## src/rtl/adc_poll_avg.sv

```systemverilog
// Autonomous XADC DRP poller: periodic single-register reads, 12-bit code extraction,
// and per-block average/min/max with timeout and overrun reporting.
module adc_poll_avg #(
    parameter int unsigned PERIOD_CYCLES  = 2000,
    parameter int unsigned AVG_LOG2       = 4,
    parameter int unsigned TIMEOUT_CYCLES = 255
) (
    input  logic        clk,
    input  logic        rst,
    input  logic        enable,
    input  logic [6:0]  ch_addr,
    output logic        rd,
    output logic        wr,
    output logic [6:0]  addr,
    output logic [15:0] data_in,
    input  logic        valid,
    input  logic [15:0] data_out,
    output logic        avg_valid,
    output logic [11:0] avg_code,
    output logic [11:0] min_code,
    output logic [11:0] max_code,
    output logic        timeout_err,
    output logic [7:0]  err_count,
    output logic        overrun
);

    localparam int unsigned PW = $clog2(PERIOD_CYCLES);
    localparam int unsigned TW = $clog2(TIMEOUT_CYCLES + 1);
    localparam int unsigned AW = 12 + AVG_LOG2;
    localparam int unsigned NW = AVG_LOG2 + 1;
    localparam logic [NW-1:0] N_LAST = NW'((1 << AVG_LOG2) - 1);

    typedef enum logic [1:0] {
        S_IDLE,
        S_ISSUE,
        S_WAIT
    } state_t;

    state_t        state, state_next;
    logic [PW-1:0] per_cnt;
    logic [TW-1:0] tmo_cnt;
    logic          tick;
    logic          accept;
    logic [AW-1:0] acc;
    logic [AW-1:0] acc_next;
    logic [NW-1:0] n;
    logic [11:0]   min_w, max_w;
    logic [11:0]   min_upd, max_upd;
    logic [11:0]   code;
    logic          first;
    logic          unused_bits;

    assign wr          = 1'b0;
    assign data_in     = '0;
    assign code        = data_out[15:4];
    assign unused_bits = ^data_out[3:0];
    assign tick        = enable && (per_cnt == PW'(PERIOD_CYCLES - 1));
    assign first       = (n == '0);
    assign acc_next    = acc + AW'(code);
    assign min_upd     = (first || code < min_w) ? code : min_w;
    assign max_upd     = (first || code > max_w) ? code : max_w;

    always_comb begin
        state_next  = state;
        rd          = 1'b0;
        accept      = 1'b0;
        timeout_err = 1'b0;
        case (state)
            S_IDLE: begin
                if (tick) state_next = S_ISSUE;
            end
            S_ISSUE: begin
                rd         = 1'b1;
                state_next = S_WAIT;
            end
            S_WAIT: begin
                if (valid) begin
                    accept     = 1'b1;
                    state_next = S_IDLE;
                end else if (tmo_cnt == TW'(TIMEOUT_CYCLES)) begin
                    timeout_err = 1'b1;
                    state_next  = S_IDLE;
                end
            end
            default: state_next = S_IDLE;
        endcase
    end

    always_ff @(posedge clk) begin
        if (rst) begin
            state     <= S_IDLE;
            per_cnt   <= '0;
            tmo_cnt   <= '0;
            acc       <= '0;
            n         <= '0;
            min_w     <= '0;
            max_w     <= '0;
            addr      <= '0;
            avg_valid <= 1'b0;
            avg_code  <= '0;
            min_code  <= '0;
            max_code  <= '0;
            err_count <= '0;
            overrun   <= 1'b0;
        end else begin
            state     <= state_next;
            avg_valid <= 1'b0;

            if (!enable || tick) per_cnt <= '0;
            else                 per_cnt <= per_cnt + PW'(1);

            if (state != S_WAIT) tmo_cnt <= '0;
            else                  tmo_cnt <= tmo_cnt + TW'(1);

            // A tick during an in-flight read is dropped, not queued.
            if (tick && state != S_IDLE) overrun <= 1'b1;

            if (timeout_err && err_count != 8'hFF) err_count <= err_count + 8'd1;

            if (state == S_IDLE && tick && first) addr <= ch_addr;

            if (accept) begin
                if (n == N_LAST) begin
                    avg_valid <= 1'b1;
                    avg_code  <= 12'(acc_next >> AVG_LOG2);
                    min_code  <= min_upd;
                    max_code  <= max_upd;
                    acc       <= '0;
                    n         <= '0;
                    min_w     <= '0;
                    max_w     <= '0;
                end else begin
                    acc   <= acc_next;
                    n     <= n + NW'(1);
                    min_w <= min_upd;
                    max_w <= max_upd;
                end
            end else if (state == S_IDLE && !enable) begin
                // Partial block is abandoned once polling stops.
                acc   <= '0;
                n     <= '0;
                min_w <= '0;
                max_w <= '0;
                addr  <= '0;
            end
        end
    end

endmodule

```

## config.mk

```make
export PLATFORM = ihp-sg13g2
export DESIGN_NAME = adc_poll_avg
export DESIGN_NICKNAME = d
export VERILOG_FILES = /design/src/rtl/adc_poll_avg.sv
export SDC_FILE = /design/constraint.sdc
export NUM_CORES = 1
export LEC_CHECK = 0
export ABC_CLOCK_PERIOD_IN_PS = 5200
export BUFFER_PORTS_ARGS = -buffer_cell sg13g2_buf_2
export CORE_MARGIN = 25
export CORE_UTILIZATION = 64
export CTS_BUF_LIST = sg13g2_buf_8
export CTS_CLUSTER_SIZE = 7
export DETAILED_ROUTE_END_ITERATION = 16
export GPL_TIMING_DRIVEN = 0
export PLACE_DENSITY_LB_ADDON = 0.08
export SYNTH_ARGS = -nofsm -noshare
export SYNTH_HDL_FRONTEND = slang
export SYNTH_SLANG_ARGS = --single-unit
```

## constraint.sdc

```tcl
create_clock -name clk -period 5.2 [get_ports clk]
set_input_delay 1.04 -clock clk [delete_from_list [all_inputs] [get_ports clk]]
set_output_delay 1.04 -clock clk [all_outputs]
set_load 0.01 [all_outputs]
```

## ihp-sg13g2_excerpts/config.mk

```make
# Excerpt of ihp-sg13g2/config.mk
# The design's config.mk overrides what is set with ?=.
export DONT_USE_CELLS += \
sg13g2_lgcp_1 \
sg13g2_sighold \
sg13g2_slgcp_1 \
sg13g2_dfrbp_2
export IO_PLACER_V ?= Metal2
export IO_PLACER_H ?= Metal3
export CORE_MARGIN ?= 17.5
export PLACE_DENSITY ?= 0.65
export MIN_ROUTING_LAYER    ?= Metal2
export MAX_ROUTING_LAYER    ?= Metal5
```

## ihp-sg13g2_excerpts/tech.lef

```lef
# Excerpt of ihp-sg13g2/lef/sg13g2_tech.lef
LAYER Metal1
  TYPE ROUTING ;
  DIRECTION HORIZONTAL ;
  PITCH 0.42 ;
  WIDTH 0.16 ;
END Metal1
LAYER Metal2
  TYPE ROUTING ;
  DIRECTION VERTICAL ;
  PITCH 0.48 ;
  WIDTH 0.20 ;
END Metal2
LAYER Metal3
  TYPE ROUTING ;
  DIRECTION HORIZONTAL ;
  PITCH 0.42 ;
  WIDTH 0.20 ;
END Metal3
LAYER Metal4
  TYPE ROUTING ;
  DIRECTION VERTICAL ;
  PITCH 0.48 ;
  WIDTH 0.20 ;
END Metal4
LAYER Metal5
  TYPE ROUTING ;
  DIRECTION HORIZONTAL ;
  PITCH 0.42 ;
  WIDTH 0.20 ;
END Metal5
# Excerpt of ihp-sg13g2/lef/sg13g2_stdcell.lef
SITE CoreSite
  CLASS CORE ;
  SIZE 0.48 BY 3.78 ;
END CoreSite
```

## ihp-sg13g2_excerpts/setRC.tcl

```tcl
# Excerpt of ihp-sg13g2/setRC.tcl
# Resistance in kohm and capacitance in pF, per um of wire. Final timing uses extracted values instead.
set_layer_rc -layer Metal2 -resistance 2.53519E-03 -capacitance 1.69121E-04
set_layer_rc -layer Metal3 -resistance 1.54329E-03 -capacitance 1.82832E-04
set_layer_rc -layer Metal4 -resistance 6.31424E-04 -capacitance 1.66454E-04
set_layer_rc -layer Metal5 -resistance 6.84051E-04 -capacitance 8.57431E-05
set_wire_rc -signal -resistance 2.07259E-03 -capacitance 1.73072E-04
set_wire_rc -clock -resistance 2.48603E-03 -capacitance 1.44812E-04
```

## ihp-sg13g2_excerpts/cells.lib

```liberty
/* Parts of the Liberty data used for synthesis and timing (excerpt, values as in the source).
   Cells: for some kinds of gate, the type with the most instances after synthesis (run 1). It also
   covers part of the worst setup path after layout (run 1). Delay tables are given for some arcs of
   that path, cut to the rows and columns near its slews and loads. Where several tables fit an
   arc's edges, the slowest sets its delay; tables that set no delay on this path are left out.
   Other cells, attributes and tables are omitted. */
/* ihp-sg13g2/lib/sg13g2_stdcell_typ_1p20V_25C.lib */
library (sg13g2_stdcell_typ_1p20V_25C) {
  delay_model : table_lookup;
  capacitive_load_unit (1,pf);
  leakage_power_unit : "1pW";
  time_unit : "1ns";
  voltage_unit : "1V";
  input_threshold_pct_fall : 50;
  input_threshold_pct_rise : 50;
  nom_temperature : 25;
  nom_voltage : 1.2;
  output_threshold_pct_fall : 50;
  output_threshold_pct_rise : 50;
  slew_lower_threshold_pct_fall : 20;
  slew_lower_threshold_pct_rise : 20;
  slew_upper_threshold_pct_fall : 80;
  slew_upper_threshold_pct_rise : 80;
  operating_conditions (sg13g2_stdcell_typ_1p20V_25C) {
    process : 1;
    temperature : 25;
    voltage : 1.2;
  }
  lu_table_template (TIMING_DELAY_7x7ds1) {
    variable_1 : input_net_transition;
    variable_2 : total_output_net_capacitance;
  }
  cell (sg13g2_a21oi_1) {
    area : 9.072;
    cell_leakage_power : 114.477;
    pin (Y) {
      direction : "output";
      function : "!((A1*A2)+B1)";
      max_capacitance : 0.3;
    }
    pin (A1) {
      direction : "input";
      capacitance : 0.00301392;
    }
    pin (A2) {
      direction : "input";
      capacitance : 0.00304949;
    }
    pin (B1) {
      direction : "input";
      capacitance : 0.00287829;
    }
  }
  cell (sg13g2_a221oi_1) {
    area : 14.5152;
    pin (Y) {
      direction : "output";
      function : "!((A1*A2)+(B1*B2)+C1)";
      max_capacitance : 0.3;
      timing () {
        related_pin : "B2";
        timing_sense : negative_unate;
        timing_type : combinational;
        when : "(A1 * !A2 * B1 * !C1)";
        cell_rise (TIMING_DELAY_7x7ds1) {
          index_1 ("0.0186, 0.0966");
          index_2 ("0.001, 0.0234, 0.039");
          values ( \
            "0.107336, 0.3069, 0.444153", \
            "0.136267, 0.33759, 0.475176" \
          );
        }
      }
    }
    pin (A1) {
      direction : "input";
      capacitance : 0.00296655;
    }
    pin (A2) {
      direction : "input";
      capacitance : 0.00300247;
    }
    pin (B1) {
      direction : "input";
      capacitance : 0.00292453;
    }
    pin (B2) {
      direction : "input";
      capacitance : 0.00302059;
    }
    pin (C1) {
      direction : "input";
      capacitance : 0.0028559;
    }
  }
  cell (sg13g2_buf_2) {
    area : 9.072;
    pin (X) {
      direction : "output";
      function : "A";
      max_capacitance : 0.6;
      timing () {
        related_pin : "A";
        timing_sense : positive_unate;
        timing_type : combinational;
        cell_rise (TIMING_DELAY_7x7ds1) {
          index_1 ("0.0186, 0.0966, 0.174, 0.3294");
          index_2 ("0.001, 0.0468, 0.078");
          values ( \
            "0.0560683, 0.126202, 0.169967", \
            "0.0935084, 0.164723, 0.20844", \
            "0.117733, 0.190429, 0.234213", \
            "0.152792, 0.229717, 0.272788" \
          );
        }
      }
    }
    pin (A) {
      direction : "input";
      capacitance : 0.00261926;
    }
  }
  cell (sg13g2_dfrbpq_1) {
    area : 48.9888;
    cell_leakage_power : 510.516;
    pin (Q) {
      direction : "output";
      function : "IQ";
      max_capacitance : 0.3;
    }
    pin (CLK) {
      direction : "input";
      capacitance : 0.00276968;
    }
    pin (D) {
      direction : "input";
      capacitance : 0.00141962;
    }
    pin (RESET_B) {
      direction : "input";
      capacitance : 0.00508666;
    }
    ff (IQ,IQN) {
      clear : "RESET_B'";
      clocked_on : "CLK";
      next_state : "D";
    }
  }
  cell (sg13g2_mux2_1) {
    area : 18.144;
    pin (X) {
      direction : "output";
      function : "(!S*A0)+(S*A1)";
      max_capacitance : 0.3;
      timing () {
        related_pin : "S";
        timing_sense : negative_unate;
        timing_type : combinational;
        when : "(A0 * !A1)";
        cell_fall (TIMING_DELAY_7x7ds1) {
          index_1 ("0.0966, 0.174, 0.3294");
          index_2 ("0.001, 0.0234");
          values ( \
            "0.171992, 0.237997", \
            "0.193266, 0.259153", \
            "0.223782, 0.289763" \
          );
        }
      }
    }
    pin (A0) {
      direction : "input";
      capacitance : 0.00278055;
    }
    pin (A1) {
      direction : "input";
      capacitance : 0.00288461;
    }
    pin (S) {
      direction : "input";
      capacitance : 0.00505031;
    }
  }
  cell (sg13g2_nand2_1) {
    area : 7.2576;
    pin (Y) {
      direction : "output";
      function : "!(A*B)";
      max_capacitance : 0.3;
      timing () {
        related_pin : "B";
        timing_sense : negative_unate;
        timing_type : combinational;
        cell_rise (TIMING_DELAY_7x7ds1) {
          index_1 ("0.0966, 0.174");
          index_2 ("0.001, 0.0234, 0.039");
          values ( \
            "0.0522366, 0.133473, 0.178013", \
            "0.0659379, 0.1681, 0.217453" \
          );
        }
      }
    }
    pin (A) {
      direction : "input";
      capacitance : 0.00288593;
    }
    pin (B) {
      direction : "input";
      capacitance : 0.00297812;
    }
  }
  cell (sg13g2_nand3_1) {
    area : 9.072;
    pin (Y) {
      direction : "output";
      function : "!(A*B*C)";
      max_capacitance : 0.3;
      timing () {
        related_pin : "A";
        timing_sense : negative_unate;
        timing_type : combinational;
        cell_rise (TIMING_DELAY_7x7ds1) {
          index_1 ("0.0186, 0.0966, 0.174, 0.3294");
          index_2 ("0.001, 0.0234, 0.039");
          values ( \
            "0.0256186, 0.0893872, 0.132626", \
            "0.0492942, 0.132368, 0.176997", \
            "0.0610425, 0.166523, 0.216295", \
            "0.0764684, 0.219743, 0.282208" \
          );
        }
      }
    }
    pin (A) {
      direction : "input";
      capacitance : 0.00287977;
    }
    pin (B) {
      direction : "input";
      capacitance : 0.00300949;
    }
    pin (C) {
      direction : "input";
      capacitance : 0.00297917;
    }
  }
  cell (sg13g2_nor2b_1) {
    area : 9.072;
    pin (Y) {
      direction : "output";
      function : "!(A+!B_N)";
      max_capacitance : 0.3;
      timing () {
        related_pin : "B_N";
        timing_sense : positive_unate;
        timing_type : combinational;
        cell_rise (TIMING_DELAY_7x7ds1) {
          index_1 ("0.0966, 0.174");
          index_2 ("0.001, 0.0234, 0.039");
          values ( \
            "0.105429, 0.236985, 0.327056", \
            "0.126989, 0.258726, 0.348764" \
          );
        }
      }
    }
    pin (A) {
      direction : "input";
      capacitance : 0.00292348;
    }
    pin (B_N) {
      direction : "input";
      capacitance : 0.00226593;
    }
  }
  cell (sg13g2_o21ai_1) {
    area : 9.072;
    cell_leakage_power : 126.64;
    pin (Y) {
      direction : "output";
      function : "!((A1+A2)*B1)";
      max_capacitance : 0.3;
      timing () {
        related_pin : "B1";
        timing_sense : negative_unate;
        timing_type : combinational;
        when : "(!A1 * A2)";
        cell_fall (TIMING_DELAY_7x7ds1) {
          index_1 ("0.0966, 0.174");
          index_2 ("0.001, 0.0234, 0.039");
          values ( \
            "0.0513187, 0.164905, 0.230136", \
            "0.0623565, 0.198658, 0.268314" \
          );
        }
      }
    }
    pin (A1) {
      direction : "input";
      capacitance : 0.00337155;
    }
    pin (A2) {
      direction : "input";
      capacitance : 0.0033406;
    }
    pin (B1) {
      direction : "input";
      capacitance : 0.00320963;
    }
  }
}
```

# ---- Use of the excerpt's cells after synthesis (run 1)
# lib_cell count area_um2
set synth_cell_usage {}
lappend synth_cell_usage {dfrbpq_1 119 5829.7}
lappend synth_cell_usage {o21ai_1 88 798.3}
lappend synth_cell_usage {a21oi_1 83 753.0}
lappend synth_cell_usage {nand2_1 82 595.1}
lappend synth_cell_usage {nand3_1 37 335.7}
lappend synth_cell_usage {nor2b_1 24 217.7}
lappend synth_cell_usage {a221oi_1 16 232.2}
lappend synth_cell_usage {buf_2 14 127.0}
lappend synth_cell_usage {mux2_1 7 127.0}
lappend synth_cell_usage {{types not in the excerpt (26)} 347 3273.0}
lappend synth_cell_usage {{all cells} 817 12288.7}

# ---- Cell delays on the worst setup path of the routed design (run 1)
# Extracted parasitics: loads include the wires, and delays are computed at the effective capacitance, not at the whole load.
dict set report layout_path_start {
  kind {in2reg}
  input_arrival_ns 1.0400
}
# lib_cell pins edges wire_delay_in_ns input_transition_ns fanout load_cap_pF cell_delay_ns
set layout_arcs {}
lappend layout_arcs {buf_2 {A -> X} {rise -> rise} 0.0000 0.0001 2 0.0151 0.0686}
lappend layout_arcs {buf_2 {A -> X} {rise -> rise} 0.0003 0.0404 3 0.0184 0.0932}
lappend layout_arcs {buf_1 {A -> X} {rise -> rise} 0.0001 0.0480 8 0.0378 0.1681}
lappend layout_arcs {nor2b_1 {B_N -> Y} {rise -> rise} 0.0005 0.1593 2 0.0097 0.1740}
lappend layout_arcs {o21ai_1 {A2 -> Y} {rise -> fall} 0.0001 0.1013 2 0.0108 0.1103}
lappend layout_arcs {a221oi_1 {B2 -> Y} {fall -> rise} 0.0002 0.0810 1 0.0038 0.1552}
lappend layout_arcs {o21ai_1 {B1 -> Y} {rise -> fall} 0.0000 0.1190 4 0.0214 0.1633}
lappend layout_arcs {nand3_1 {A -> Y} {fall -> rise} 0.0005 0.1497 1 0.0043 0.0718}
lappend layout_arcs {nand3_1 {B -> Y} {rise -> fall} 0.0000 0.0558 3 0.0112 0.1288}
lappend layout_arcs {nand2_1 {B -> Y} {fall -> rise} 0.0000 0.1148 4 0.0297 0.1596}
lappend layout_arcs {buf_2 {A -> X} {rise -> rise} 0.0003 0.1396 3 0.0149 0.1289}
lappend layout_arcs {buf_1 {A -> X} {rise -> rise} 0.0001 0.0448 8 0.0518 0.2054}
lappend layout_arcs {mux2_1 {S -> X} {rise -> fall} 0.0008 0.2157 1 0.0202 0.2577}
lappend layout_arcs {a21oi_1 {A2 -> Y} {fall -> rise} 0.0006 0.0880 1 0.0021 0.0866}
dict set report layout_capture {
  arrival_ns 3.0152
  t_required_ns 5.3694
  slack_ns 2.3543
}

==> results of run 1 <==
==> state kept, by name, indices dropped and copies added, names as in the netlist <==
register   cells
addr           7
overrun        1
max_w         12
per_cnt       11
avg_valid      1
min_w         12
acc           16
tmo_cnt        8
n              5
state          2
err_count      8
avg_code      12
max_code      12
min_code      12
==> layout make-up <==
| class | count | area (µm²) | area share |
|---|---|---|---|
| flip-flops and latches | 119 | 5830 | 0.379 |
| multi-input cells | 582 | 5620 | 0.365 |
| clock buffers | 49 | 1160 | 0.0751 |
| tie cells | 136 | 987 | 0.0641 |
| repair buffers | 110 | 924 | 0.0600 |
| plain buffers | 73 | 595 | 0.0387 |
| inverters | 41 | 225 | 0.0146 |
| clock inverters | 9 | 49.0 | 0.00318 |
==> Yosys cell counts, types with 14 or more instances <==
cell type	number	area, µm²
nand3_1	37	336
nor3_1	20	181
nor2b_1	24	218
a21oi_1	83	753
buf_1	56	406
nand2b_1	17	154
xor2_1	14	203
o21ai_1	88	798
a221oi_1	16	232
a21o_1	18	229
nand2_1	82	595
xnor2_1	35	508
and2_1	14	127
buf_2	14	127
nor2_1	72	523
dfrbpq_1	119	5830
inv_1	40	218
==> cell families after synthesis <==
logic type      after synthesis  synth area share
compound gates              210             0.168
xor+xnor                     49            0.0579
buf+inv                     114            0.0667
flops                       119             0.474
mux                           7            0.0103
other cells                   2           0.00118
simple gates                316             0.221
==> report_power, final <==
| part | switching, mW | internal, mW |
|---|---|---|
| Sequential | 0.000691 | 1.24 |
| Combinational | 0.0558 | 0.0247 |
| Clock | 0.325 | 0.693 |
| Total | 0.381 | 1.96 |
==> worst min-delay path, cell delays in order (launching register included) <==
cell      delay, ns
dfrbpq_1       0.17
nand3_1        0.04
o21ai_1        0.04
==> routing by layer <==
layer	part of all wire	vias up	wire, µm	global-route usage
Metal1	-	3322	-	-
Metal2	0.53	2930	14600	0.267
Metal3	0.41	219	11200	0.150
Metal4	0.060	2	1650	0.00791
Metal5	0.00037	-	10	0
==> worst min-delay path by stage <==
| stage | startpoint | to | slack (ns) | cells after the start |
|---|---|---|---|---|
| 6_report | avg_code[1] | avg_code[1] | 0.29 | 2 |
| 4_1_cts | avg_code[1] | avg_code[1] | 0.29 | 2 |
| 3_5_place_dp | addr[1] | addr[1] | 0.29 | 2 |
| 2_1_floorplan | per_cnt[0] | per_cnt[0] | 0.27 | 1 |
| 5_1_grt | overrun | overrun | 0.30 | 2 |
| 3_3_place_gp | avg_code[6] | avg_code[6] | 0.28 | 2 |
==> through the flow <==
stage                     hold WS [ns]  power (mW)  utilization  instances
final                            0.290        2.34        0.821       1119
after global routing             0.302        2.40        0.821       1119
after CTS                        0.294        2.34        0.821       1119
after detailed placement         0.287        1.33        0.757       1061
after global placement           0.279        1.32        0.741       1020
after floorplan                  0.270        1.31            -        951
==> metrics.md, run 1 <==
| Metric | Value |
|---|---|
| Outcome | `finished, violations left` |
| Failing checks | `max-fanout violations` |
| Chip Width | `189 µm` |
| Layout overhead on the synthesized area | `25.2%` |
| Post CTS Setup Buffer Count | `0` |
| Largest net degree at the start of global routing | `17` |
| Via/cell ratio | `5.78` |
| H-Tree Depth | `5` |
| Leakage power | `300 nW` |
| Prevailing post-synth register cell | `dfrbpq_1` |
| Setup crit end | `max_code[3]` |
| CTS tree | `done` |
| Critical path's largest stage delay | `0.26 ns` |
| Via count | `6473` |
| Crit path from | `data_out[10]` |
| Die ar. | `0.0356 mm²` |
| FF-to-FF End | `max_code[9]` |
| Slew margin rel. | `0.809` |
| Post-CTS Hold Fix Bufs | `0` |
| Crit-path cells | `buf_2 -> buf_2 -> buf_1 -> nor2b_1 -> o21ai_1 -> a221oi_1 -> o21ai_1 -> nand3_1 -> nand3_1 -> nand2_1 -> buf_2 -> buf_1 -> mux2_1 -> a21oi_1` |
| Yosys cell types | `35` |
| Detailed Place HPWL | `21000 µm` |
| Worst hold-check path type | `flop to flop` |
| Minimum clock period | `2.85 ns` |
| Max-fanout violation count | `1` |
| GRT Overall Usage | `0.103` |
| CP Launch Type | `primary input` |
| YS warnings | `1` |
| DRC Markers | `0` |
| GP Congestion | `0.545` |
| Critical path class | `primary input to flop` |
| Vias in the first global route | `6359` |
| PD cells | `152 mW/mm²` |
| First-pass GRT wire length | `42600 µm` |
| Reg2reg setup slack | `3.12 ns` |
| Number of nets in the layout | `1139` |
| Final Slew Violations | `0` |
| CTS max path bufs | `3` |
| Worst slack at placement | `2.10 ns` |
| Final number of hold-violating endpoints | `0` |
| Core area | `0.0187 mm²` |
| Filler cells | `801` |
| Worst EP required | `5.37 ns` |
| IO buf count | `69` |
| Mapped Area | `0.0123 mm²` |
| Total grt overflow | `0` |
| Starting Density | `0.656` |
| Fin Setup TNS | `0 ns` |
| Clock skew | `0.00999 ns` |
| Critical Path Stages | `14` |
| CTS resizes | `0` |
| CP Data Arrival Time | `3.02 ns` |
| CP Capture Type | `flop` |
| Rows | `36` |
| Max VDD drop | `0.00163 V` |
| Sequential-to-total area share from yosys stat | `0.474` |
| RSZ-0062 raised after global routing | `false` |
| Tap cell count | `0` |
| Clock-pin slew on the worst setup and hold paths | `0.02 ns` |
| Critical path's top delay family | `buffers and inverters` |
| CTS sink count | `119` |
| Fin area | `0.0154 mm²` |
| Critical Path Slowest Stage Cell | `mux2_1` |
| Synth Register Bits | `119` |
| CP Max Fanout | `8` |
| Initial antenna violation count | `0` |
| Final period utilization | `0.547` |
| # diodes | `0` |
| Clock Latency Late Sink | `0.30 ns` |
| Max Freq | `351 MHz` |
| CP bufs+invs | `5` |
| Most used cell, CP | `buf_2` |
| CTS Buf Count | `49` |
| R2r startpoint | `max_w[11]` |
| 1st-iter DRT viols | `431` |
| Antenna viol nets, final | `0` |
| Syn_area_per_cell | `15.0 µm²` |
| Root buf cell | `buf_8` |
| Post-Synthesis Cells | `817` |
| Final setup viols | `0` |
| Max-cap viol count | `0` |
| R2r worst-path depth | `12` |
| Die height | `189 µm` |
| Share of cells above drive strength 1 | `0.125` |
| Setup WS post-layout | `2.35 ns` |
| DP Area | `0.0142 mm²` |
| Worst-Margin Slew | `0.478 ns` |
| Wire length per cell | `24.5 µm` |
| I/O pins | `99` |
| Most frequent cells in the layout | `119 x dfrbpq_1, 119 x tiehi, 97 x buf_1, 88 x o21ai_1` |
| Post-Route WL | `27400 µm` |
| First-pass DRT Iterations | `5` |
No activity file was read; power rests on OpenSTA's default activity.
==> run 2, diff against run 1 <==
ABC_CLOCK_PERIOD_IN_PS = 2810   (was 5200)
CORE_UTILIZATION = 59   (was 64)
clock period = 2.81 ns   (was 5.2 ns; I/O delays follow)
==> run 2 against run 1 <==
The run still ends with max-fanout violations unresolved. Core utilization fell by 5.4 points. Sequential power grew 85%. Clock skew down 0.0013 ns. Final area did not move. Non-clock buffer count stayed put. Combinational power up 85%. Wire length is 0.47% higher. Worst hold slack worse by 0.0028 ns. Final cell count unchanged. Critical path depth unchanged.
==> metrics.md, run 2 (synthesis results as in run 1) <==
| Metric | Value |
|---|---|
| Clock Latency Late Sink | `0.29 ns` |
| Critical path class | `primary input to flop` |
| RSZ-0062 raised after global routing | `false` |
| Largest net degree at the start of global routing | `17` |
| CTS max path bufs | `3` |
| Chip Width | `194 µm` |
| CTS sink count | `119` |
| Via/cell ratio | `5.75` |
| Slew margin rel. | `0.816` |
| Die height | `194 µm` |
| Reg with most FFs | `acc` |
| Number of nets in the layout | `1139` |
| Final period utilization | `0.839` |
| Dpl cells | `1061` |
| Critical path's largest stage delay | `0.25 ns` |
| Tap cell count | `0` |
| 1st-iter DRT viols | `463` |
| Max-fanout violation count | `1` |
| Final setup viols | `0` |
| Most used cell, CP | `buf_2` |
| Final Slew Violations | `0` |
| Root buf cell | `buf_8` |
| Utilization after layout | `0.767` |
| Post-CTS Hold Fix Bufs | `0` |
| CP Capture Type | `flop` |
| Crit-path cells | `buf_2 -> buf_2 -> buf_1 -> nor2b_1 -> o21ai_1 -> a221oi_1 -> o21ai_1 -> nand3_1 -> nand3_1 -> nand2_1 -> buf_2 -> buf_1 -> mux2_1 -> a21oi_1` |
| Starting Density | `0.612` |
| CTS resizes | `0` |
| PD cells | `282 mW/mm²` |
| Clock skew | `0.00872 ns` |
| Core area | `0.0201 mm²` |
| IO buf count | `69` |
| Worst-Margin Slew | `0.460 ns` |
| Post-Route WL | `27500 µm` |
| GRT Overall Usage | `0.0983` |
| Total grt overflow | `0` |
| Detailed Place HPWL | `21300 µm` |
| Wire length per cell | `24.6 µm` |
| Minimum clock period | `2.36 ns` |
| Final non-filler cell total | `1119` |
| Max-cap viol count | `0` |
| DRC Markers | `0` |
| I/O pins | `99` |
| CP Max Fanout | `8` |
| CTS Buf Count | `49` |
| Critical Path Slowest Stage Cell | `mux2_1` |
| Max Freq | `424 MHz` |
| Share of cells above drive strength 1 | `0.125` |
| Reg2reg setup slack | `0.66 ns` |
| Leakage power | `381 nW` |
| Antenna viol nets, final | `0` |
| Critical path's top delay family | `buffers and inverters` |
| Clock-pin slew on the worst setup and hold paths | `0.02 ns` |
| GP Congestion | `0.534` |
| Vias in the first global route | `6446` |
| First-pass DRT Iterations | `4` |
| CTS tree | `done` |
| Via count | `6431` |
| # diodes | `0` |
| H-Tree Depth | `5` |
| Fin Setup TNS | `0 ns` |
| CP Launch Type | `primary input` |
| Final number of hold-violating endpoints | `0` |
| Max FFs per register | `16` |
| Outcome | `finished, violations left` |
| Max VDD drop | `0.00489 V` |
| Initial antenna violation count | `0` |
| CP Data Arrival Time | `2.53 ns` |
| Hold Slack | `0.287 ns` |
| Die ar. | `0.0378 mm²` |
| Post CTS Setup Buffer Count | `0` |
| CP bufs+invs | `5` |
| First-pass GRT wire length | `42500 µm` |
| Most frequent cells in the layout | `119 x dfrbpq_1, 119 x tiehi, 97 x buf_1, 88 x o21ai_1` |
| Failing checks | `max-fanout violations` |
| Rows | `37` |
| Worst hold-check path type | `flop to flop` |
| Worst EP required | `2.98 ns` |
| Layout overhead on the synthesized area | `25.2%` |
==> run 2: per-layer routing <==
| layer | vias up | routed length, µm | global-route usage |
|---|---|---|---|
| Metal1 | 3317 | - | - |
| Metal2 | 2910 | 14600 | 0.253 |
| Metal3 | 202 | 11700 | 0.149 |
| Metal4 | 2 | 1210 | 0.00323 |
| Metal5 | - | 13 | 0 |
==> run 2: area by class of cell <==
type,count,area [µm²]
inverter,41,225
clock buffer,49,1160
fill,893,4680
timing repair buffer,110,924
tie,136,987
buffer,73,595
clock inverter,9,49.0
sequential,119,5830
multi-input combinational,582,5620
==> run 2: final timing paths <==
kind,from,endpoint,cells after the start
setup / recovery,data_out[10],max_code[3],14
hold / removal,avg_code[1],avg_code[1],2
setup reg to reg,max_w[11],max_code[9],12
hold reg to reg,avg_code[1],avg_code[1],2
==> run 2: power by group <==
group / total, mW / internal (mW) / switching, mW
clock: 1.89 / 1.28 / 0.609
combinational: 0.149 / 0.0457 / 0.103
sequential: 2.30 / 2.30 / 0.00122
==> run 2: through the flow <==
stage               power (mW)  setup slack (ns)  cell area, µm²
finish                    4.34             0.454           15400
global route              4.45             0.259           15400
CTS                       4.34             0.458           15400
detailed placement        2.46             0.161           14200
global placement          2.45             0.462           13900
floorplan                 2.42             0.854           13300
==> run 2: worst register-to-register path: cells and delay by family, from the launching register on <==
kind | cells | stage delay (ns)
buffers and inverters | 3 | 0.50
AOI/OAI and AO/OA | 3 | 0.51
DFF | 1 | 0.21
and+or+nand+nor | 6 | 0.79
==> run 3, diff against run 2 <==
ABC_AREA = 1   (was default)
ABC_CLOCK_PERIOD_IN_PS = 2000   (was 2810)
CORE_UTILIZATION = 53   (was 59)
clock period = 2 ns   (was 2.81 ns; I/O delays follow)
==> run 3 against run 2 <==
The flow still finishes with violations (max-fanout violations). Global-route usage fell by 1.2 points. Synthesized cell count fell by 0.37%. Die area rose by 3.4%. Non-clock buffer count fell by 15. Sequential share of layout area rose by 1.8 points. Area after synthesis fell by 6.1%. Flip-flop and latch count did not move. Critical endpoint is now max_w[2]. Largest cell class unchanged.
==> metrics.md, run 3 <==
| Metric | Value |
|---|---|
| Worst EP required | `2.17 ns` |
| CP Max Fanout | `8` |
| Outcome | `finished, violations left` |
| Most numerous cell in the Yosys netlist | `nand2_1` |
| Utilization after layout | `0.697` |
| Die height | `198 µm` |
| Share of cells above drive strength 1 | `0.155` |
| Synth Register Bits | `119` |
| Worst-Margin Slew | `0.341 ns` |
| DP Area | `0.0134 mm²` |
| Clock skew | `0.00548 ns` |
| Critical Path Slowest Stage Cell | `a221oi_1` |
| CTS max path bufs | `3` |
| Max FFs per register | `16` |
| Commonest cells post-synth | `141 x nand2_1, 119 x dfrbpq_1, 95 x a21oi_1` |
| Detailed Place HPWL | `19900 µm` |
| CP Launch Type | `primary input` |
| Sw Pwr | `0.993 mW` |
| Post-CTS Hold Fix Bufs | `0` |
| Mapped Area | `0.0115 mm²` |
| Critical path's top delay family | `simple AND/OR/NAND/NOR gates` |
| GRT Overall Usage | `0.0867` |
| Reg with most FFs | `acc` |
| DRC Markers | `0` |
| I/O pins | `99` |
| Max-cap viol count | `0` |
| Most frequent cells in the layout | `140 x nand2_1, 119 x tiehi, 118 x dfrbpq_1, 102 x inv_1, 95 x a21oi_1` |
| 1st-iter DRT viols | `355` |
| CP bufs+invs | `5` |
| Clock power share | `0.435` |
| Sequential-to-total area share from yosys stat | `0.505` |
| Starting Density | `0.547` |
| CTS Buf Count | `49` |
| Root buf cell | `buf_8` |
| IO buf count | `75` |
| Max-fanout violation count | `1` |
| Ranking of synthesized cells by area | `dfrbpq_1 51%, nand2_1 8.9%, a21oi_1 7.5%, o21ai_1 5.5%, inv_1 4.4%` |
| Critical path class | `primary input to flop` |
| Via/cell ratio | `5.29` |
| Yosys cell types | `30` |
| Final Slew Violations | `0` |
| Dpl cells | `1055` |
| Yosys top cell area share | `0.505` |
| Cell taking the most area after synthesis | `dfrbpq_1` |
| Clock Latency Late Sink | `0.30 ns` |
| Final setup viols | `0` |
| Final number of hold-violating endpoints | `0` |
| P_int | `5.09 mW` |
| Multi-input gate area | `0.00469 mm²` |
| First-pass GRT wire length | `38600 µm` |
| Chip Width | `198 µm` |
| Core area | `0.0211 mm²` |
| Critical path's largest stage delay | `0.20 ns` |
| CP Capture Type | `flop` |
| Initial antenna violation count | `0` |
| CP Data Arrival Time | `2.07 ns` |
| Failing checks | `max-fanout violations` |
| Worst hold-check path type | `primary input to flop` |
| PD cells | `414 mW/mm²` |
| Part of the power in combinational logic | `0.034` |
| Antenna viol nets, final | `0` |
| Rows | `38` |
| Leakage power | `468 nW` |
| Minimum clock period | `1.90 ns` |
| First-pass DRT Iterations | `4` |
| Most common library cell in the layout ignoring fill and taps | `nand2_1` |
| CTS sink count | `119` |
| Fin area | `0.0147 mm²` |
| Filler cells | `1095` |
| Total grt overflow | `0` |
| Layout overhead on the synthesized area | `27.4%` |
| Via count | `5926` |
| Crit-path cells | `buf_2 -> inv_1 -> a221oi_1 -> nand2_1 -> nor3_2 -> nand4_1 -> inv_1 -> nand4_1 -> o21ai_1 -> nand2_2 -> buf_4 -> buf_2 -> o21ai_1 -> nand2b_1 -> a21oi_1` |
| Tap cell count | `0` |
| Final period utilization | `0.949` |
| Sw frac | `0.163` |
| Largest net degree at the start of global routing | `17` |
| Max Freq | `527 MHz` |
| Prevailing post-synth register cell | `dfrbpq_1` |
| RSZ-0062 raised after global routing | `false` |
| Number of nets in the layout | `1141` |
| Vias in the first global route | `6008` |
| Syn_area_per_cell | `14.2 µm²` |
| Clock-pin slew on the worst setup and hold paths | `0.02 ns` |
| Die ar. | `0.0390 mm²` |
| Final non-filler cell total | `1121` |
| CTS tree | `done` |
| Slew margin rel. | `0.864` |
| YS warnings | `1` |
| H-Tree Depth | `5` |
| Post-Synthesis Cells | `814` |
| Register area | `0.00583 mm²` |
| Max VDD drop | `0.00770 V` |
| # diodes | `0` |
| Flop pwr share | `0.531` |
| Wire length per cell | `22.4 µm` |
| Post-Route WL | `25200 µm` |
| GP Congestion | `0.575` |
## run 3: changes by cell type in the layout (fill, tap and decap cells not counted), sizes merged, moves of 10 or more
cell,previous run,this run
a21o,18,4
a21oi,83,96
a221oi,16,2
a22oi,5,15
and3,10,0
buf,232,217
inv,50,113
nand2,84,164
nor2,72,59
nor2b,24,7
o21ai,88,70
xnor2,35,3
xor2,14,4
## run 3: kinds of logic after synthesis
family / share of synthesized area
xor+xnor: 0.00880
simple gates: 0.245
compound gates: 0.152
flops: 0.505
buf+inv: 0.0874
other cells: 0.00126
## run 3: what timing repair did
item / CTS / global route
resized for setup: 0 / 6
endpoints found under the hold margin: 0 / 0
setup endpoints to repair: 0 / 33
setup buffers: 0 / 8
## run 3: final timing paths
check                    start       end  slack (ns)  depth (start not counted)
setup / recovery  data_out[13]  max_w[2]        0.10                         15
hold reg to reg        addr[0]   addr[0]        0.28                          2
setup reg to reg     max_w[11]  max_w[2]        0.17                         15
hold / removal      ch_addr[6]   addr[6]        0.27                          3
## run 3: per-layer routing
layer,GRT usage,wire (µm)
Metal3,0.142,11100
Metal2,0.213,13100
Metal5,0,132
Metal4,0,809
## run 3: metrics by stage
step	hold slack (ns)	TNS [ns]	setup slack [ns]	power [mW]
floorplan	0.246	0	0.336	3.38
global placement	0.256	-1.19	-0.122	3.43
detailed placement	0.260	-6.32	-0.262	3.45
CTS	0.249	0	0.0512	6.09
global route	0.241	0	0.00367	6.26
finish	0.268	0	0.102	6.08
## run 3: power by group through the flow
stage / clock network [mW] / logic [mW] / registers (mW)
after global placement: 0 / 0.180 / 3.25
after detailed placement: 0 / 0.192 / 3.25
after floorplan: 0 / 0.125 / 3.25
after global routing: 2.80 / 0.230 / 3.23
after CTS: 2.67 / 0.193 / 3.23
final: 2.65 / 0.204 / 3.23
## run 3: tightest hold or removal path, cell delays in order
cell	delay, ns
buf_2	0.06
inv_1	0.03
a21oi_1	0.05
## run 3: final cells by class
class                   count  share of cell area
inverters                 104              0.0398
tie cells                 136              0.0671
plain buffers              53              0.0289
clock inverters             9             0.00333
multi-input cells         536               0.319
flip-flops and latches    119               0.396
clock buffers              49              0.0786
repair buffers            115              0.0667
